$ cat src/rtl/fifo_drain_arbiter_pkg.sv
// Shared types and constants for the two-FIFO drain arbiter.
package fifo_drain_arbiter_pkg;

   localparam int unsigned DataWDef = 10;
   localparam int unsigned CntW     = 4;

   typedef enum logic [1:0] {
      StIdle   = 2'd0,
      StServe0 = 2'd1,
      StServe1 = 2'd2
   } state_e;

endpackage

$ cat src/rtl/fifo_drain_arbiter.sv
// Round-robin drain scheduler for two ingress FIFOs with a bounded burst per turn,
// downstream pause, and a registered merged output lane tagged with its source.
module fifo_drain_arbiter
   import fifo_drain_arbiter_pkg::*;
#(
   parameter int unsigned DATA_W    = DataWDef,
   parameter int unsigned BURST_LEN = 4
) (
   input  logic              clk,
   input  logic              reset,
   input  logic              fifo_empty0,
   input  logic              fifo_empty1,
   input  logic [DATA_W-1:0] data_in0,
   input  logic [DATA_W-1:0] data_in1,
   input  logic              pause,
   output logic              pop0,
   output logic              pop1,
   output logic [DATA_W-1:0] data_out,
   output logic              valid_out,
   output logic              src_out,
   output logic              busy
);

   localparam logic [CntW-1:0] BurstMax = CntW'(BURST_LEN);

   state_e          state_q, state_d;
   logic [CntW-1:0] cnt_q, cnt_d;
   logic            rr_q, rr_d;     // next preferred FIFO when both have data
   logic            pop_q, src_q;   // pop issued last cycle, and which FIFO
   logic            pop0_c, pop1_c;

   // Arbitration state registers.
   always_ff @(posedge clk or posedge reset) begin
      if (reset) begin
         state_q <= StIdle;
         cnt_q   <= '0;
         rr_q    <= 1'b0;
      end else begin
         state_q <= state_d;
         cnt_q   <= cnt_d;
         rr_q    <= rr_d;
      end
   end

   // Next-state, burst counting and pop strobes.
   always_comb begin
      state_d = state_q;
      cnt_d   = cnt_q;
      rr_d    = rr_q;
      pop0_c  = 1'b0;
      pop1_c  = 1'b0;
      unique case (state_q)
         StIdle: begin
            if (!pause) begin
               if (!fifo_empty0 && !fifo_empty1) begin
                  state_d = rr_q ? StServe1 : StServe0;
               end else if (!fifo_empty0) begin
                  state_d = StServe0;
               end else if (!fifo_empty1) begin
                  state_d = StServe1;
               end
               cnt_d = '0;
            end
         end
         StServe0: begin
            pop0_c = !fifo_empty0 && !pause && (cnt_q < BurstMax);
            if (pop0_c) cnt_d = cnt_q + CntW'(1);
            // Turn ends on the edge of the last pop so the other FIFO pops next cycle.
            if (fifo_empty0 || cnt_d == BurstMax) begin
               rr_d    = 1'b1;
               cnt_d   = '0;
               state_d = fifo_empty1 ? StIdle : StServe1;
            end
         end
         StServe1: begin
            pop1_c = !fifo_empty1 && !pause && (cnt_q < BurstMax);
            if (pop1_c) cnt_d = cnt_q + CntW'(1);
            if (fifo_empty1 || cnt_d == BurstMax) begin
               rr_d    = 1'b0;
               cnt_d   = '0;
               state_d = fifo_empty0 ? StIdle : StServe0;
            end
         end
         default: begin
            state_d = StIdle;
            cnt_d   = '0;
         end
      endcase
   end

   // Strobes are held low for the whole reset assertion, not just after the edge.
   assign pop0 = pop0_c & ~reset;
   assign pop1 = pop1_c & ~reset;
   assign busy = (state_q != StIdle);

   // Output lane: FIFO data arrives one cycle after the pop and is registered here.
   always_ff @(posedge clk or posedge reset) begin
      if (reset) begin
         pop_q     <= 1'b0;
         src_q     <= 1'b0;
         data_out  <= '0;
         valid_out <= 1'b0;
         src_out   <= 1'b0;
      end else begin
         pop_q     <= pop0 | pop1;
         src_q     <= pop1;
         valid_out <= pop_q;
         if (pop_q) begin
            data_out <= src_q ? data_in1 : data_in0;
            src_out  <= src_q;
         end
      end
   end

endmodule

$ cat config.mk
export PLATFORM = asap7
export DESIGN_NAME = fifo_drain_arbiter
export DESIGN_NICKNAME = d
export VERILOG_FILES = /design/src/rtl/fifo_drain_arbiter_pkg.sv /design/src/rtl/fifo_drain_arbiter.sv
export SDC_FILE = /design/constraint.sdc
export NUM_CORES = 1
export LEC_CHECK = 0
export BUFFER_PORTS_ARGS = -buffer_cell BUFx2_ASAP7_75t_R
export CELL_PAD_IN_SITES_DETAIL_PLACEMENT = 1
export CELL_PAD_IN_SITES_GLOBAL_PLACEMENT = 2
export CORE_MARGIN = 1.5
export CORE_UTILIZATION = 30
export CORNER = BC
export CTS_CLUSTER_SIZE = 30
export DETAILED_ROUTE_END_ITERATION = 6
export PLACE_DENSITY_LB_ADDON = 0.25
export SLEW_MARGIN = 20
export SYNTH_ARGS = -nofsm -noshare
export SYNTH_HDL_FRONTEND = slang
export SYNTH_SLANG_ARGS = --single-unit
export TNS_END_PERCENT = 50
$ cat constraint.sdc
# times in ps, capacitances in fF
create_clock -name clk -period 210 [get_ports clk]
set_input_delay 31.5 -clock clk [delete_from_list [all_inputs] [get_ports clk]]
set_output_delay 31.5 -clock clk [all_outputs]
set_load 0.5 [all_outputs]
$ cat asap7_excerpts/config.mk
# Some lines of asap7/config.mk
# The design's config.mk overrides what is set with ?=.
export DONT_USE_CELLS          = *x1p*_ASAP7* *xp*_ASAP7*
export DONT_USE_CELLS          += SDF* ICG*
export IO_PLACER_H             ?= M4
export IO_PLACER_V             ?= M5
export MIN_ROUTING_LAYER       ?= M2
export MIN_CLK_ROUTING_LAYER   ?= M4
export MAX_ROUTING_LAYER       ?= M7
$ cat asap7_excerpts/tech.lef
# Some lines of asap7/lef/asap7_tech_1x_201209.lef
LAYER M2
  TYPE ROUTING ;
  DIRECTION HORIZONTAL ;
  WIDTH 0.018 ;
  PITCH 0.045 0.036 ;
END M2
LAYER M3
  TYPE ROUTING ;
  DIRECTION VERTICAL ;
  PITCH 0.036 ;
  WIDTH 0.018 ;
END M3
LAYER M4
  TYPE ROUTING ;
  DIRECTION HORIZONTAL ;
  PITCH 0.048 ;
  WIDTH 0.024 ;
END M4
LAYER M5
  TYPE ROUTING ;
  DIRECTION VERTICAL ;
  PITCH 0.048 ;
  WIDTH 0.024 ;
END M5
LAYER M6
  TYPE ROUTING ;
  DIRECTION HORIZONTAL ;
  PITCH 0.064 ;
  WIDTH 0.032 ;
END M6
LAYER M7
  TYPE ROUTING ;
  DIRECTION VERTICAL ;
  PITCH 0.064 ;
  WIDTH 0.032 ;
  TYPE ROUTING ;
  DIRECTION VERTICAL ;
END M7
# Some lines of asap7/lef/asap7sc7p5t_28_R_1x_220121a.lef
SITE asap7sc7p5t
  CLASS CORE ;
  SIZE 0.054 BY 0.270 ;
END asap7sc7p5t
$ cat asap7_excerpts/setRC.tcl
# Some lines of asap7/setRC.tcl
# Resistance in kohm and capacitance in fF, per um of wire. Final timing uses extracted values instead.
set_layer_rc -layer M2 -resistance 4.62311E-02 -capacitance 1.84542E-01
set_layer_rc -layer M3 -resistance 3.63251E-02 -capacitance 1.53955E-01
set_layer_rc -layer M4 -resistance 2.03083E-02 -capacitance 1.89434E-01
set_layer_rc -layer M5 -resistance 1.93005E-02 -capacitance 1.71593E-01
set_layer_rc -layer M6 -resistance 1.18619E-02 -capacitance 1.76146E-01
set_layer_rc -layer M7 -resistance 1.25311E-02 -capacitance 1.47030E-01
set_wire_rc -signal -resistance 3.23151E-02 -capacitance 1.73323E-01
set_wire_rc -clock -resistance 5.13971E-02 -capacitance 1.44549E-01
$ cat asap7_excerpts/cells.lib
/* Parts of the Liberty data used for synthesis and timing (excerpt, values as in the source). It
   holds, for a selection of cell families, the type with the most instances after synthesis (run
   1). Some cells of the worst setup path after layout (run 1) are included. Delay tables are given
   for some arcs of that path, cut to the rows and columns near its slews and loads. Units and
   nominal conditions, the same in each file, are given once. Other cells, attributes and tables are
   omitted. */
/* asap7/lib/NLDM/asap7sc7p5t_AO_RVT_FF_nldm_211120.lib.gz */
library (asap7sc7p5t_AO_RVT_FF_nldm_211120) {
  delay_model : table_lookup;
  capacitive_load_unit (1,ff);
  leakage_power_unit : "1pW";
  time_unit : "1ps";
  voltage_unit : "1V";
  nom_temperature : 0;
  nom_voltage : 0.77;
  operating_conditions (PVT_0P77V_0C) {
    process : 1;
    temperature : 0;
    voltage : 0.77;
  }
  cell (AO21x1_ASAP7_75t_R) {
    area : 0.08748;
    leakage_power () {
      value : 82.0151;
    }
    pin (Y) {
      direction : output;
      function : "(A1 * A2) + (B)";
      max_capacitance : 46.08;
    }
    pin (A1) {
      direction : input;
      capacitance : 0.620008;
      rise_capacitance : 0.620008;
      fall_capacitance : 0.611597;
    }
    pin (A2) {
      direction : input;
      capacitance : 0.634173;
      rise_capacitance : 0.634173;
      fall_capacitance : 0.634001;
    }
    pin (B) {
      direction : input;
      capacitance : 0.634463;
      rise_capacitance : 0.626818;
      fall_capacitance : 0.634463;
    }
  }
}
/* asap7/lib/NLDM/asap7sc7p5t_INVBUF_RVT_FF_nldm_220122.lib.gz */
library (asap7sc7p5t_INVBUF_RVT_FF_nldm_211120) {
  lu_table_template (delay_template_7x7_x1) {
    variable_1 : input_net_transition;
    variable_2 : total_output_net_capacitance;
  }
  cell (BUFx3_ASAP7_75t_R) {
    area : 0.08748;
    pin (Y) {
      direction : output;
      function : "A";
      max_capacitance : 92.16;
      timing () {
        related_pin : "A";
        timing_sense : positive_unate;
        timing_type : combinational;
        cell_rise (delay_template_7x7_x1) {
          index_1 ("10, 20");
          index_2 ("1.44, 2.88");
          values ( \
            "13.1278, 14.7776", \
            "15.8255, 17.495" \
          );
        }
      }
    }
    pin (A) {
      direction : input;
      capacitance : 0.693513;
      rise_capacitance : 0.693366;
      fall_capacitance : 0.693513;
    }
  }
  cell (INVx1_ASAP7_75t_R) {
    area : 0.04374;
    leakage_power () {
      value : 32.6162;
    }
    pin (Y) {
      direction : output;
      function : "!A";
      max_capacitance : 46.08;
      timing () {
        related_pin : "A";
        timing_sense : negative_unate;
        timing_type : combinational;
        cell_rise (delay_template_7x7_x1) {
          index_1 ("10, 20");
          index_2 ("0.72, 1.44, 2.88");
          values ( \
            "6.61307, 8.77241, 12.5882", \
            "8.68634, 11.5546, 16.0743" \
          );
        }
      }
    }
    pin (A) {
      direction : input;
      capacitance : 0.683716;
      rise_capacitance : 0.683678;
      fall_capacitance : 0.683716;
    }
  }
  cell (INVx3_ASAP7_75t_R) {
    area : 0.0729;
    pin (Y) {
      direction : output;
      function : "!A";
      max_capacitance : 92.16;
      timing () {
        related_pin : "A";
        timing_sense : negative_unate;
        timing_type : combinational;
        cell_fall (delay_template_7x7_x1) {
          index_1 ("20, 40, 80");
          index_2 ("2.88, 5.76, 11.52");
          values ( \
            "8.23703, 11.5694, 16.7122", \
            "10.3766, 14.8628, 21.7159", \
            "12.9761, 18.9832, 28.1473" \
          );
        }
      }
    }
    pin (A) {
      direction : input;
      capacitance : 1.95945;
      rise_capacitance : 1.95867;
      fall_capacitance : 1.95945;
    }
  }
}
/* asap7/lib/NLDM/asap7sc7p5t_SIMPLE_RVT_FF_nldm_211120.lib.gz */
library (asap7sc7p5t_SIMPLE_RVT_FF_nldm_250407) {
  lu_table_template (delay_template_7x7) {
    variable_1 : input_net_transition;
    variable_2 : total_output_net_capacitance;
  }
  cell (AND2x2_ASAP7_75t_R) {
    area : 0.08748;
    cell_leakage_power : 91.3895;
    leakage_power () {
      value : 91.3895;
    }
    pin (Y) {
      direction : output;
      function : "(A * B)";
      max_capacitance : 92.16;
    }
    pin (A) {
      direction : input;
      capacitance : 0.565527;
      rise_capacitance : 0.565527;
      fall_capacitance : 0.554236;
    }
    pin (B) {
      direction : input;
      capacitance : 0.577011;
      rise_capacitance : 0.576139;
      fall_capacitance : 0.577011;
    }
  }
  cell (OR4x1_ASAP7_75t_R) {
    area : 0.10206;
    pin (Y) {
      direction : output;
      function : "(A) + (B) + (C) + (D)";
      max_capacitance : 46.08;
      timing () {
        related_pin : "A";
        timing_sense : positive_unate;
        timing_type : combinational;
        cell_fall (delay_template_7x7) {
          index_1 ("10, 20");
          index_2 ("1.44, 2.88, 5.76");
          values ( \
            "25.6279, 30.3266, 38.2458", \
            "28.3186, 33.0125, 40.9382" \
          );
        }
      }
    }
    pin (A) {
      direction : input;
      capacitance : 0.65693;
      rise_capacitance : 0.65693;
      fall_capacitance : 0.65538;
    }
    pin (B) {
      direction : input;
      capacitance : 0.613645;
      rise_capacitance : 0.602144;
      fall_capacitance : 0.613645;
    }
    pin (C) {
      direction : input;
      capacitance : 0.612334;
      rise_capacitance : 0.599666;
      fall_capacitance : 0.612334;
    }
    pin (D) {
      direction : input;
      capacitance : 0.630443;
      rise_capacitance : 0.61667;
      fall_capacitance : 0.630443;
    }
  }
}
/* asap7/lib/NLDM/asap7sc7p5t_SEQ_RVT_FF_nldm_220123.lib */
library (asap7sc7p5t_SEQ_RVT_FF_nldm_220123) {
  lu_table_template (delay_template_7x7) {
    variable_1 : input_net_transition;
    variable_2 : total_output_net_capacitance;
  }
  cell (DFFASRHQNx1_ASAP7_75t_R) {
    area : 0.37908;
    leakage_power () {
      value : 190.671;
    }
    pin (QN) {
      direction : output;
      function : "IQN";
      max_capacitance : 46.08;
      timing () {
        related_pin : "CLK";
        timing_sense : non_unate;
        timing_type : rising_edge;
        cell_rise (delay_template_7x7) {
          index_1 ("20, 40");
          index_2 ("1.44, 2.88, 5.76, 11.52");
          values ( \
            "44.7092, 50.5411, 60.2201, 76.7139", \
            "48.6359, 54.4694, 64.1477, 80.6348" \
          );
        }
      }
    }
    pin (CLK) {
      direction : input;
      capacitance : 0.503152;
      rise_capacitance : 0.503152;
      fall_capacitance : 0.502958;
    }
    pin (D) {
      direction : input;
      capacitance : 0.623429;
      rise_capacitance : 0.623429;
      fall_capacitance : 0.620511;
    }
    pin (RESETN) {
      direction : input;
      capacitance : 0.802909;
      rise_capacitance : 0.802909;
      fall_capacitance : 0.800303;
    }
    pin (SETN) {
      direction : input;
      capacitance : 1.16446;
      rise_capacitance : 1.16211;
      fall_capacitance : 1.16446;
    }
    ff (IQN,IQNN) {
      clear : "!SETN";
      clocked_on : "CLK";
      next_state : "!D";
      preset : "!RESETN";
    }
  }
}
---- Word-level counts from Yosys, hierarchy flattened ----
Index checks and enable logic that the tools add are counted.
storage, ports and cells
  memory bits (read-only) ................. 0
  bits in latches ......................... 0
  output and inout port bits .............. 15
  input port bits ......................... 25
  RAM bits ................................ 0
  memories ................................ 0
  word-level logic and storage cells ...... 61
  flip-flop bits (word level) ............. 21
operators by class
  bitwise logic cells ..................... 4
  div/mod/pow operators ................... 0
  muxes and demuxes ....................... 24
  eq/ne operators ......................... 8
  shift operators ......................... 0
  multipliers ............................. 0
  $lt $le $gt $ge ......................... 1
  reductions and logical operators ........ 15
  add/subtract/negate cells ............... 1
operators by type and width
  cell                   number
  $mux W4                7
  $mux W2                8
  $pmux W4 S3            1
  $mux W10               1
  $eq A4 B3 Y1 const B   2
  $ne A2 B2 Y1 const B   3
  $pmux W2 S3            1
  $logic_and A1 B1 Y1    5
  $mux W1                5
  $add A4 B1 Y4 const B  1
  $lt A4 B3 Y1 const B   1
  $ne A4 B4 Y1 const B   1
  $reduce_and A4 Y1      1
  $reduce_bool A2 Y1     2
  $logic_not A1 Y1       3
  $reduce_and A3 Y1      1
  $and A1 B1 Y1          2
  $eq A2 B1 Y1 const B   1
  $eq A2 B2 Y1 const B   1
  $logic_not A2 Y1       1
  $logic_or A1 B1 Y1     2
  $pmux W1 S2            1
  $not A1 Y1             1
  $or A1 B1 Y1           1

---- Longest topological paths before layout ----
Gate-level depths: netlist (run 1).
  depth after elaboration ................. 9
  gate-level depth with buffers ........... 6
  depth with buffers taken out ............ 5

---- Least setup slack after synthesis (run 1) ----
OpenSTA, ideal clock, no wires.
  path kind ............................... flip-flop to flip-flop
  from .................................... reg cnt_q[0]
  to ...................................... reg rr_q
  arrival ................................. 155.3 ps
  path slack .............................. 39.1 ps
  buffers on the path ..................... 0
  cell stages (with the launch flop) ...... 5
  path through ............................ DFFASRHQNx1 OR5x1 OA211x2 OA21x2 OAI22x1
between the ends
  word-level cells in the longest chain between the ends .. 8
  elaborated cells between the ends (all ways) .. 15
RTL lines
  what                                           RTL line                                            text
  from (decl)                                    fifo_drain_arbiter.sv:27                            logic [CntW-1:0] cnt_q, cnt_d;
  from (signal assigned)                         fifo_drain_arbiter.sv:40                            cnt_q <= cnt_d;
  $lt A4 B3 Y1                                   fifo_drain_arbiter.sv:66, fifo_drain_arbiter.sv:76
  $logic_and A1 B1 Y1, on equally long branches  fifo_drain_arbiter.sv:76, fifo_drain_arbiter.sv:66
  $mux W4, on equally long branches              fifo_drain_arbiter.sv:77, fifo_drain_arbiter.sv:67
  $mux W4                                        fifo_drain_arbiter.sv:52                            unique case (state_q)
  $eq A4 B3 Y1, on equally long branches         fifo_drain_arbiter.sv:78, fifo_drain_arbiter.sv:69
  $logic_or A1 B1 Y1, on equally long branches   fifo_drain_arbiter.sv:78, fifo_drain_arbiter.sv:69
  $ne A2 B2 Y1 (no line)                         -
  $reduce_and A3 Y1 (no line) (*)                -
  to (signal assigned)                           fifo_drain_arbiter.sv:41                            rr_q <= rr_d;
  to (decl)                                      fifo_drain_arbiter.sv:28                            logic rr_q, rr_d;
Mark *: on every way between the ends. The rest lies on a longest branch, timed or not. The select of a mux whose other input is x is not followed.
A chain may end at the register's enable or synchronous reset.

---- Worst setup path after layout (run 1) ----
  from .................................... reg cnt_q[3]
  to ...................................... out pop1
between the ends
  word-level cells in the longest chain between the ends .. 4
RTL lines
  what                 RTL line                  text
  $lt A4 B3 Y1         fifo_drain_arbiter.sv:76  pop1_c = !fifo_empty1 && !pause && (cnt_q < BurstMax);
  $logic_and A1 B1 Y1  fifo_drain_arbiter.sv:76
  $mux W1              fifo_drain_arbiter.sv:52
  $and A1 B1 Y1        fifo_drain_arbiter.sv:93  assign pop1 = pop1_c & ~reset;
  to (decl)            fifo_drain_arbiter.sv:17  output logic pop1,
No other way between the ends.

---- Cells and area after synthesis (run 1), for the excerpt's cell types ----
instances and area
  cell                           number  area (µm²)
  AO21x1                         25      2.187
  INVx1                          23      1.006
  DFFASRHQNx1                    21      7.961
  AND2x2                         21      1.837
  OR4x1                          5       0.510
  BUFx3                          1       0.087
  INVx3                          1       0.073
  types not in the excerpt (16)  43      4.141
  all cells                      140     17.802

---- Cell delays on the worst setup path of the routed design (run 1) ----
Extracted parasitics: loads include the wires, and delays are computed at the effective capacitance, not at the whole load.
start of the path
  path kind ............................... flip-flop to output port
  launch clock arrival .................... 34.2 ps
arc by arc
  cell         arc      transitions  wire delay to the input (ps)  input transition (ps)  fanout  output load (fF)  cell delay (ps)  output arrival (ps)
  DFFASRHQNx1  CLK->QN  rise->rise   0.0                           25.5                   2       2.95              51.7             86.0
  INVx3        A->Y     rise->fall   0.3                           28.1                   5       3.59              10.0             96.2
  OR4x1        A->Y     fall->fall   0.1                           12.6                   2       1.97              27.9             124.3
  OR4x1        D->Y     fall->fall   0.3                           16.8                   2       1.59              30.6             155.2
  INVx1        A->Y     fall->rise   0.1                           15.4                   2       1.47              10.3             165.6
  BUFx3        A->Y     rise->rise   0.1                           12.9                   1       0.78              13.1             178.9
end of the path
  arrival ................................. 179.0 ps
  data required time ...................... 178.5 ps
  path slack .............................. -0.5 ps

==> run metrics, run 1 <==
grt total ovfl 0; number of max-cap violations 0; clk_skew 2.08 ps; footprint of the multi-input gates 8.15 um^2; slowest CP cell DFFASRHQNx1; CP bufs+invs 3; CP top delay family simple AND/OR/NAND/NOR gates; WS Path Type flop to output pin; run status finished, violations left; first-pass GRT wire length 710 um; Min Hold Slack 15.6 ps; # DRC 0; CTS Buf Count 3; Leak 11.8 nW; VDD IR-drop max 3.75 mV; post-synthesis average cell area 0.127 um^2; Worst setup SP type flop; routability cong. 0.542; DRT iter0 DRCs 22; DR WL M3 214 um; failing checks negative setup slack; min-delay worst type input port to flop; vias in the first global route 1470; CP Max Fanout 5; Avg WL per Cell 1.72 um; clk buf depth 2; r2r setup slk 28 ps; TritonCTS clock tree done; critical path data arrival time 179 ps; fin nets 230; final hold vios 0; Clock transition at path regs 26 ps; Synth-to-Final Area Change 32.7%; layout cell share with drive strength beyond 1 40.7%; pin count of the biggest net entering global routing 22; Main synth FF type DFFASRHQNx1; Cell variety after synth 23; root buf cell BUFx2; Via-to-Cell Ratio 5.64; post-route clock period utilization 100%; CP required 179 ps; RSZ-0062 raised after global routing yes; PnR worst setup slack -0.454 ps; Filler Cell Count 400; power density of the placed cells 27900 nW/um^2; setup_tns -0.454 ps; final WL 446 um; top-area cell type share of the netlist area 44.7%; Tot Pwr 0.659 mW; CTS sink cnt 21; Clock Latency Late Sink 34 ps; crit-path max cell delay 52 ps; kind of end point of the critical path output pin; Fmax achieved 4750 MHz; Synth warnings 1; Area contributors post-synth DFFASRHQNx1, AO21x1, AND2x2; top-count cell post-synth AO21x1; M2 wire length 171 um; Post-DP HPWL 344 um; register area 7.96 um^2; M4 WL 38 um; Die Wd 10.7 um; dominant cell type by area after synthesis DFFASRHQNx1; most instantiated cells after synthesis AO21x1, INVx1, AND2x2, DFFASRHQNx1, NAND2x1; # diodes 0; Final Setup Violations 1; sequential share of the synthesized area 44.7%; slew margin rel. 58.5%; Rows 28; H-tree Lvls 1; Initial Util 30.7%; fin crit period 210 ps; final slew viol count 0; gr usage total 4.92%; drt pass-1 iters 2; Final ANT Viol Nets 0; fin area 23.6 um^2; actual slew at the worst max-slew pin 133 ps; PortBufs 39; mapped cell area 17.8 um^2; Die Footprint 115 um^2; Post-DP Area 23.0 um^2; cell count after synthesis 140; DIE HEIGHT 10.7 um; cell mode on critical path OR4x1; CTS Hold Buffers Added 0; Post-synth ARST share 100%; Ports 40; routed via count 1467; critical path cell sequence INVx3 -> OR4x1 -> OR4x1 -> INVx1 -> BUFx3; Seq cells post-synth 21; Core Area 58.0 um^2
-- final cells by class --
cell class                      instances  share of cell area (%)
Inverter                               26                    5.06
Sequential cell                        21                    33.7
Tie cell                               21                    3.89
Tap cell                               56                    6.91
Timing Repair Buffer                   46                    14.7
Multi-Input combinational cell         86                    34.5
Clock buffer                            4                    1.23
-- sequential cells by signal, indices dropped and copies added, names as in the netlist --
signal / flops
rr_q: 1
src_q: 1
src_out: 1
state_q: 2
data_out: 10
valid_out: 1
cnt_q: 4
pop_q: 1
-- metal layers --
layer / up-vias / part of all wire, % / global-route usage, %
M1: 568 / - / -
M2: 795 / 38 / 10.9
M3: 80 / 48 / 9.41
M4: 24 / 8.5 / 1.83
M5: 0 / 4.9 / 1.82
M6: 0 / 0 / 0
M7: - / 0 / 0
-- logic make-up (layout without fill, tap and decap cells) --
logic type,Yosys count,count (layout),share of synthesized area (%)
AOI/OAI and AO/OA,40,40,22.4
buffers and inverters,32,76,9.25
DFF,21,21,44.7
other,1,21,0.246
and+or+nand+nor,46,46,23.3
-- worst reg2reg max path, delay by kind of cell (launching register included) --
family                 cells  stage delay, ps
AO/OA/AOI/OAI              3              65
flip-flops                 1              60
AND/OR/NAND/NOR            1              32
buffers and inverters      1              14
-- per-stage QoR --
stage	std cells	setup slack (ps)	utilization [%]
finish	260	-0.454	40.7
global route	260	-6.66	40.7
CTS	259	-1.98	40.6
detailed placement	252	29.3	39.6
global placement	252	32.4	39.6
floorplan	160	39.1	-
-- power by group --
| part | internal (mW) | total [mW] | switching [mW] |
|---|---|---|---|
| Clock | 0.0256 | 0.0718 | 0.0462 |
| Sequential | 0.213 | 0.252 | 0.0391 |
| Combinational | 0.190 | 0.336 | 0.146 |
-- layout by cell type, fill, tap and decap left out, drive strengths merged --
cell / synthesis / layout
OR2: 1 / 1
AND3: 5 / 5
AOI21: 1 / 1
OA21: 5 / 5
BUF: 6 / 50
INV: 26 / 26
OA211: 3 / 3
OR3: 4 / 4
AO21: 25 / 25
DFFASRHQN: 21 / 21
AND2: 21 / 21
OAI22: 2 / 2
NAND2: 6 / 6
AO221: 2 / 2
NOR2: 2 / 2
AO22: 1 / 1
OAI21: 1 / 1
TIEHI: 1 / 21
OR4: 5 / 5
OR5: 2 / 2
-- final timing paths --
check / cells past startpoint / startpoint / endpoint
min in group asynchronous: 2 / reset / cnt_q[3]
max in group asynchronous: 2 / reset / state_q[1]
worst min-delay path: 3 / reset / src_q
worst max-delay path: 5 / cnt_q[3] / pop1
worst min register to register: 1 / rr_q / rr_q
worst max register to register: 5 / cnt_q[0] / rr_q
-- what timing repair did --
item / 4_1_cts / 5_1_grt
setup buffers: 3 / 1
hold endpoints to repair: 0 / 0
pin swaps: 3 / 2
resized for setup: 1 / 0
setup endpoints to repair: 2 / 2
No activity file was read; power rests on OpenSTA's default activity.
==> inputs of run 2 (changes only) <==
--- a/config.mk
+++ b/config.mk
@@ -11,9 +11,10 @@
 export CORE_MARGIN = 1.5
 export CORE_UTILIZATION = 30
 export CORNER = BC
-export CTS_CLUSTER_SIZE = 30
+export CTS_CLUSTER_SIZE = 24
 export DETAILED_ROUTE_END_ITERATION = 6
 export PLACE_DENSITY_LB_ADDON = 0.25
+export RECOVER_POWER = 100
 export SLEW_MARGIN = 20
 export SYNTH_ARGS = -nofsm -noshare
 export SYNTH_HDL_FRONTEND = slang
==> run metrics, run 2 (synthesized netlist as in run 1, its figures left out) <==
Clock transition at path regs 26 ps (about the same); root buf cell BUFx2 (unchanged); M4 WL 34 um (was 38 um); first-pass GRT wire length 710 um (unchanged); Final ANT Viol Nets 0 (unchanged); Leak 11.7 nW (was 11.8 nW); Ports 40 (unchanged); footprint of the multi-input gates 8.15 um^2 (unchanged); kind of end point of the critical path output pin (unchanged); post-route clock period utilization 100% (about the same); M2 wire length 172 um (was 171 um); PnR worst setup slack -0.360 ps (was -0.454 ps); critical path data arrival time 179 ps (about the same); DRT iter0 DRCs 25 (was 22); final WL 445 um (was 446 um); Die Footprint 115 um^2 (unchanged); CTS Buf Count 3 (unchanged); run status finished, violations left (unchanged); final slew viol count 0 (unchanged); max reg flops 10 (unchanged); routed via count 1475 (was 1467); vias in the first global route 1470 (unchanged); Via-to-Cell Ratio 5.67 (was 5.64); RSZ-0062 raised after global routing yes (unchanged); most common cell after layout, fill and taps aside BUFx2 (unchanged); H-tree Lvls 1 (unchanged); failing checks negative setup slack (unchanged); CTS sink cnt 21 (unchanged); CP required 179 ps (about the same); gr usage total 4.92% (unchanged); final hold vios 0 (unchanged); fin crit period 210 ps (about the same); CTS Hold Buffers Added 0 (unchanged); slew margin rel. 58.5% (about the same); Fmax achieved 4750 MHz (about the same); Die Wd 10.7 um (unchanged); # diodes 0 (unchanged); Avg WL per Cell 1.71 um (was 1.72 um); VDD IR-drop max 3.74 mV (was 3.75 mV); PortBufs 39 (unchanged); actual slew at the worst max-slew pin 133 ps (about the same); routability cong. 0.542 (unchanged); Worst setup SP type flop (unchanged); register area 7.96 um^2 (unchanged); power density of the placed cells 27900 nW/um^2 (about the same); fin nets 230 (unchanged); Initial Util 30.7% (unchanged); DR WL M3 216 um (was 214 um); min-delay worst type input port to flop (unchanged); WS Path Type flop to output pin (unchanged); biggest regs data_out: 10 flops, cnt_q: 4 flops, state_q: 2 flops (unchanged); worst hold stages 3 (unchanged); layout cell share with drive strength beyond 1 40.7% (unchanged); Setup WS pre-CTS 29.3 ps (unchanged); Top reg by flops data_out (unchanged); commonest non-fill, non-tap cells in the layout BUFx2, AO21x1, INVx1 (unchanged); Rows 28 (unchanged); DIE HEIGHT 10.7 um (unchanged); clk_skew 2.09 ps (was 2.08 ps); pin count of the biggest net entering global routing 22 (unchanged); # DRC 0 (unchanged); clk buf depth 2 (unchanged); Reg2Reg Depth 5 (unchanged); Final Setup Violations 1 (unchanged); number of max-cap violations 0 (unchanged); dpl cells 252 (unchanged); grt total ovfl 0 (unchanged); Core Area 58.0 um^2 (unchanged); TritonCTS clock tree done (unchanged); Filler Cell Count 401 (was 400); drt pass-1 iters 2 (unchanged); Clock Latency Late Sink 34 ps (about the same); Post-DP HPWL 344 um (unchanged); Cell Count, Final, Fillers Out 260 (unchanged); CP Max Fanout 5 (unchanged); Synth-to-Final Area Change 32.5% (was 32.7%)
[run 2: cell types whose count changed in the layout (fill, tap and decap cells not counted)]
cell	change
BUFx2	+2
BUFx3	-2
[run 2: worst max-delay path: stages, from the launching register on]
cell	delay (ps)
DFFASRHQNx1	52
INVx3	10
OR4x1	28
OR4x1	31
INVx1	10
BUFx3	13
[run 2: where the power goes]
group          switching (mW)  internal, mW  total [mW]  leakage (nW)
sequential             0.0390         0.213       0.252          2.30
clock                  0.0461        0.0256      0.0717         0.174
combinational           0.146         0.189       0.335          9.25
total                   0.231         0.427       0.659          11.7
[run 2: timing repair]
item	CTS	global route
endpoints found under the setup margin	2	2
hold endpoints to repair	0	0
pin swaps	3	2
setup buffers	3	1
resized for setup	1	0
[run 2: worst paths after layout]
path                                from          to  slack [ps]
worst min-delay path               reset       src_q          16
max in group asynchronous          reset  state_q[1]         159
worst max register to register  cnt_q[0]        rr_q          28
worst min register to register      rr_q        rr_q          45
min in group asynchronous          reset    cnt_q[3]          29
worst max-delay path            cnt_q[3]        pop1        -0.4
[run 2: routing by layer]
metal / track usage (%) / vias up / share of wire (%)
M1: - / 568 / -
M2: 10.9 / 804 / 39
M3: 9.41 / 79 / 49
M4: 1.83 / 24 / 7.6
M5: 1.82 / 0 / 4.9
M6: 0 / 0 / 0
M7: 0 / - / 0
[run 2: through the flow]
stage	utilization [%]	power (mW)	TNS [ps]	hold slack, ps	instance area (um^2)
after floorplan	-	0.502	0	38.3	18.7
after global placement	39.6	0.588	0	43.1	23.0
after detailed placement	39.6	0.591	0	44.3	23.0
after CTS	40.6	0.663	-1.98	14.8	23.5
after global routing	40.7	0.687	-10.2	14.4	23.6
final	40.7	0.659	-0.360	15.6	23.6
[run 2: area by class of cell]
type	instances	area share, %
multi-input combinational	86	34.5
tie	21	3.89
sequential	21	33.7
clock buffer	4	1.24
tap	56	6.92
timing repair buffer	46	14.6
inverter	26	5.07
==> inputs of run 3 (changes only) <==
--- a/config.mk
+++ b/config.mk
@@ -15,6 +15,7 @@
 export DETAILED_ROUTE_END_ITERATION = 6
 export PLACE_DENSITY_LB_ADDON = 0.25
 export RECOVER_POWER = 100
+export SETUP_SLACK_MARGIN = 10.0
 export SLEW_MARGIN = 20
 export SYNTH_ARGS = -nofsm -noshare
 export SYNTH_HDL_FRONTEND = slang
==> run metrics, run 3 (synthesized netlist as in run 1, its figures left out) <==
actual slew at the worst max-slew pin 133 ps (about the same); slew margin rel. 58.5% (about the same); cell mode on critical path OR4x1 (unchanged); CP Max Fanout 5 (unchanged); Setup WS pre-CTS 29.3 ps (unchanged); min-delay worst type input port to flop (unchanged); WS Path Type flop to output pin (unchanged); most common cell after layout, fill and taps aside BUFx2 (unchanged); CP bufs+invs 3 (unchanged); first-pass GRT wire length 710 um (unchanged); fin nets 230 (unchanged); Clock transition at path regs 25 ps (was 26 ps); power density of the placed cells 27900 nW/um^2 (about the same); WP depth 5 (unchanged); worst hold stages 3 (unchanged); Top reg by flops data_out (unchanged); crit-path max cell delay 52 ps (about the same); Final ANT Viol Nets 0 (unchanged); Post-DP HPWL 344 um (unchanged); Die Footprint 115 um^2 (unchanged); M2 track demand over resource 10.9% (unchanged); CP required 179 ps (about the same); CTS Buf Count 3 (unchanged); # DRC 0 (unchanged); number of max-cap violations 0 (unchanged); Ports 40 (unchanged); Via-to-Cell Ratio 5.68 (was 5.67); Core Area 58.0 um^2 (unchanged); # diodes 0 (unchanged); Leak 11.8 nW (was 11.7 nW); gr usage total 4.92% (unchanged); final WL 446 um (was 445 um); PortBufs 39 (unchanged); clk_skew 2.23 ps (was 2.09 ps); drt pass-1 iters 2 (unchanged); max reg flops 10 (unchanged); kind of end point of the critical path output pin (unchanged); H-tree Lvls 1 (unchanged); CTS sink cnt 21 (unchanged); grt total ovfl 0 (unchanged); PnR worst setup slack -0.528 ps (was -0.360 ps); critical path data arrival time 179 ps (about the same); M3 usage 9.41% (unchanged); post-route clock period utilization 100% (about the same); clk buf depth 2 (unchanged); Fmax achieved 4750 MHz (about the same); Worst setup SP type flop (unchanged); Min Hold Slack 15.7 ps (was 15.6 ps); routability cong. 0.542 (unchanged); Final Util 40.7% (about the same); fin crit period 211 ps (was 210 ps); vias in the first global route 1470 (unchanged); TritonCTS clock tree done (unchanged); Final Setup Violations 1 (unchanged); slowest CP cell DFFASRHQNx1 (unchanged); Synth-to-Final Area Change 32.6% (was 32.5%); VDD IR-drop max 3.74 mV (about the same); final slew viol count 0 (unchanged); run status finished, violations left (unchanged); final hold vios 0 (unchanged); root buf cell BUFx2 (unchanged); critical path cell sequence INVx3 -> OR4x1 -> OR4x1 -> INVx1 -> BUFx3 (unchanged); failing checks negative setup slack (unchanged); Rows 28 (unchanged); RSZ-0062 raised after global routing yes (unchanged); routed via count 1476 (was 1475); busiest grt layer M2 (unchanged); biggest regs data_out: 10 flops, cnt_q: 4 flops, state_q: 2 flops (unchanged); layout cell share with drive strength beyond 1 40.7% (unchanged); DIE HEIGHT 10.7 um (unchanged); Die Wd 10.7 um (unchanged); Avg WL per Cell 1.72 um (was 1.71 um); Reg2Reg Depth 5 (unchanged); DRT iter0 DRCs 23 (was 25); M4 Resource Use GR 1.83% (unchanged); commonest non-fill, non-tap cells in the layout BUFx2, AO21x1, INVx1 (unchanged); CP top delay family simple AND/OR/NAND/NOR gates (unchanged); pin count of the biggest net entering global routing 22 (unchanged); Initial Util 30.7% (unchanged); Clock Latency Late Sink 34 ps (about the same)
[run 3: changes by cell type in the layout (fill, tap and decap cells not counted)]
| cell | change |
|---|---|
| BUFx2 | -1 |
| BUFx3 | +1 |
[run 3: layout make-up]
| type | instances | area, um^2 |
|---|---|---|
| clock buffer | 4 | 0.292 |
| fill | 402 | 34.4 |
| inverter | 26 | 1.20 |
| multi-input combinational | 86 | 8.15 |
| sequential | 21 | 7.96 |
| tap | 56 | 1.63 |
| tie | 21 | 0.919 |
| timing repair buffer | 46 | 3.46 |
[run 3: tightest hold or removal path, cell delays in order]
cell   delay, ps
BUFx2         12
OR4x1         14
INVx1          7
[run 3: layer usage]
layer / wire length [um] / share of wire [%] / up-vias
M1: - / - / 568
M2: 171 / 38 / 804
M3: 216 / 48 / 80
M4: 36 / 8.1 / 24
M5: 22 / 4.9 / 0
M6: 0 / 0 / 0
M7: 0 / 0 / -
[run 3: through the flow]
| step | setup TNS (ps) | instances | cell area [um^2] | total power, mW |
|---|---|---|---|---|
| final | -0.528 | 260 | 23.6 | 0.658 |
| after global routing | -9.96 | 260 | 23.6 | 0.687 |
| after CTS | -1.98 | 259 | 23.5 | 0.663 |
| after detailed placement | 0 | 252 | 23.0 | 0.591 |
| after global placement | 0 | 252 | 23.0 | 0.588 |
| after floorplan | 0 | 160 | 18.7 | 0.502 |
[run 3: repair_timing]
item	in CTS	in global routing
pin swaps	4	1
endpoints found under the setup margin	2	2
hold buffers	0	0
endpoints found under the hold margin	0	0
setup buffers	3	1
gates resized for setup	2	0
cloned	0	0
[run 3: final timing paths]
| check | start | to | slack (ps) |
|---|---|---|---|
| hold reg to reg | rr_q | rr_q | 45 |
| hold / removal | reset | src_q | 16 |
| setup reg to reg | cnt_q[0] | rr_q | 28 |
| max in group asynchronous | reset | state_q[1] | 159 |
| setup / recovery | cnt_q[3] | pop1 | -0.5 |
| min in group asynchronous | reset | cnt_q[3] | 29 |
[run 3: report_power, final]
group          internal (mW)  switching (mW)  total [mW]
combinational          0.189           0.146       0.335
clock                 0.0256          0.0457      0.0713
sequential             0.213          0.0391       0.252
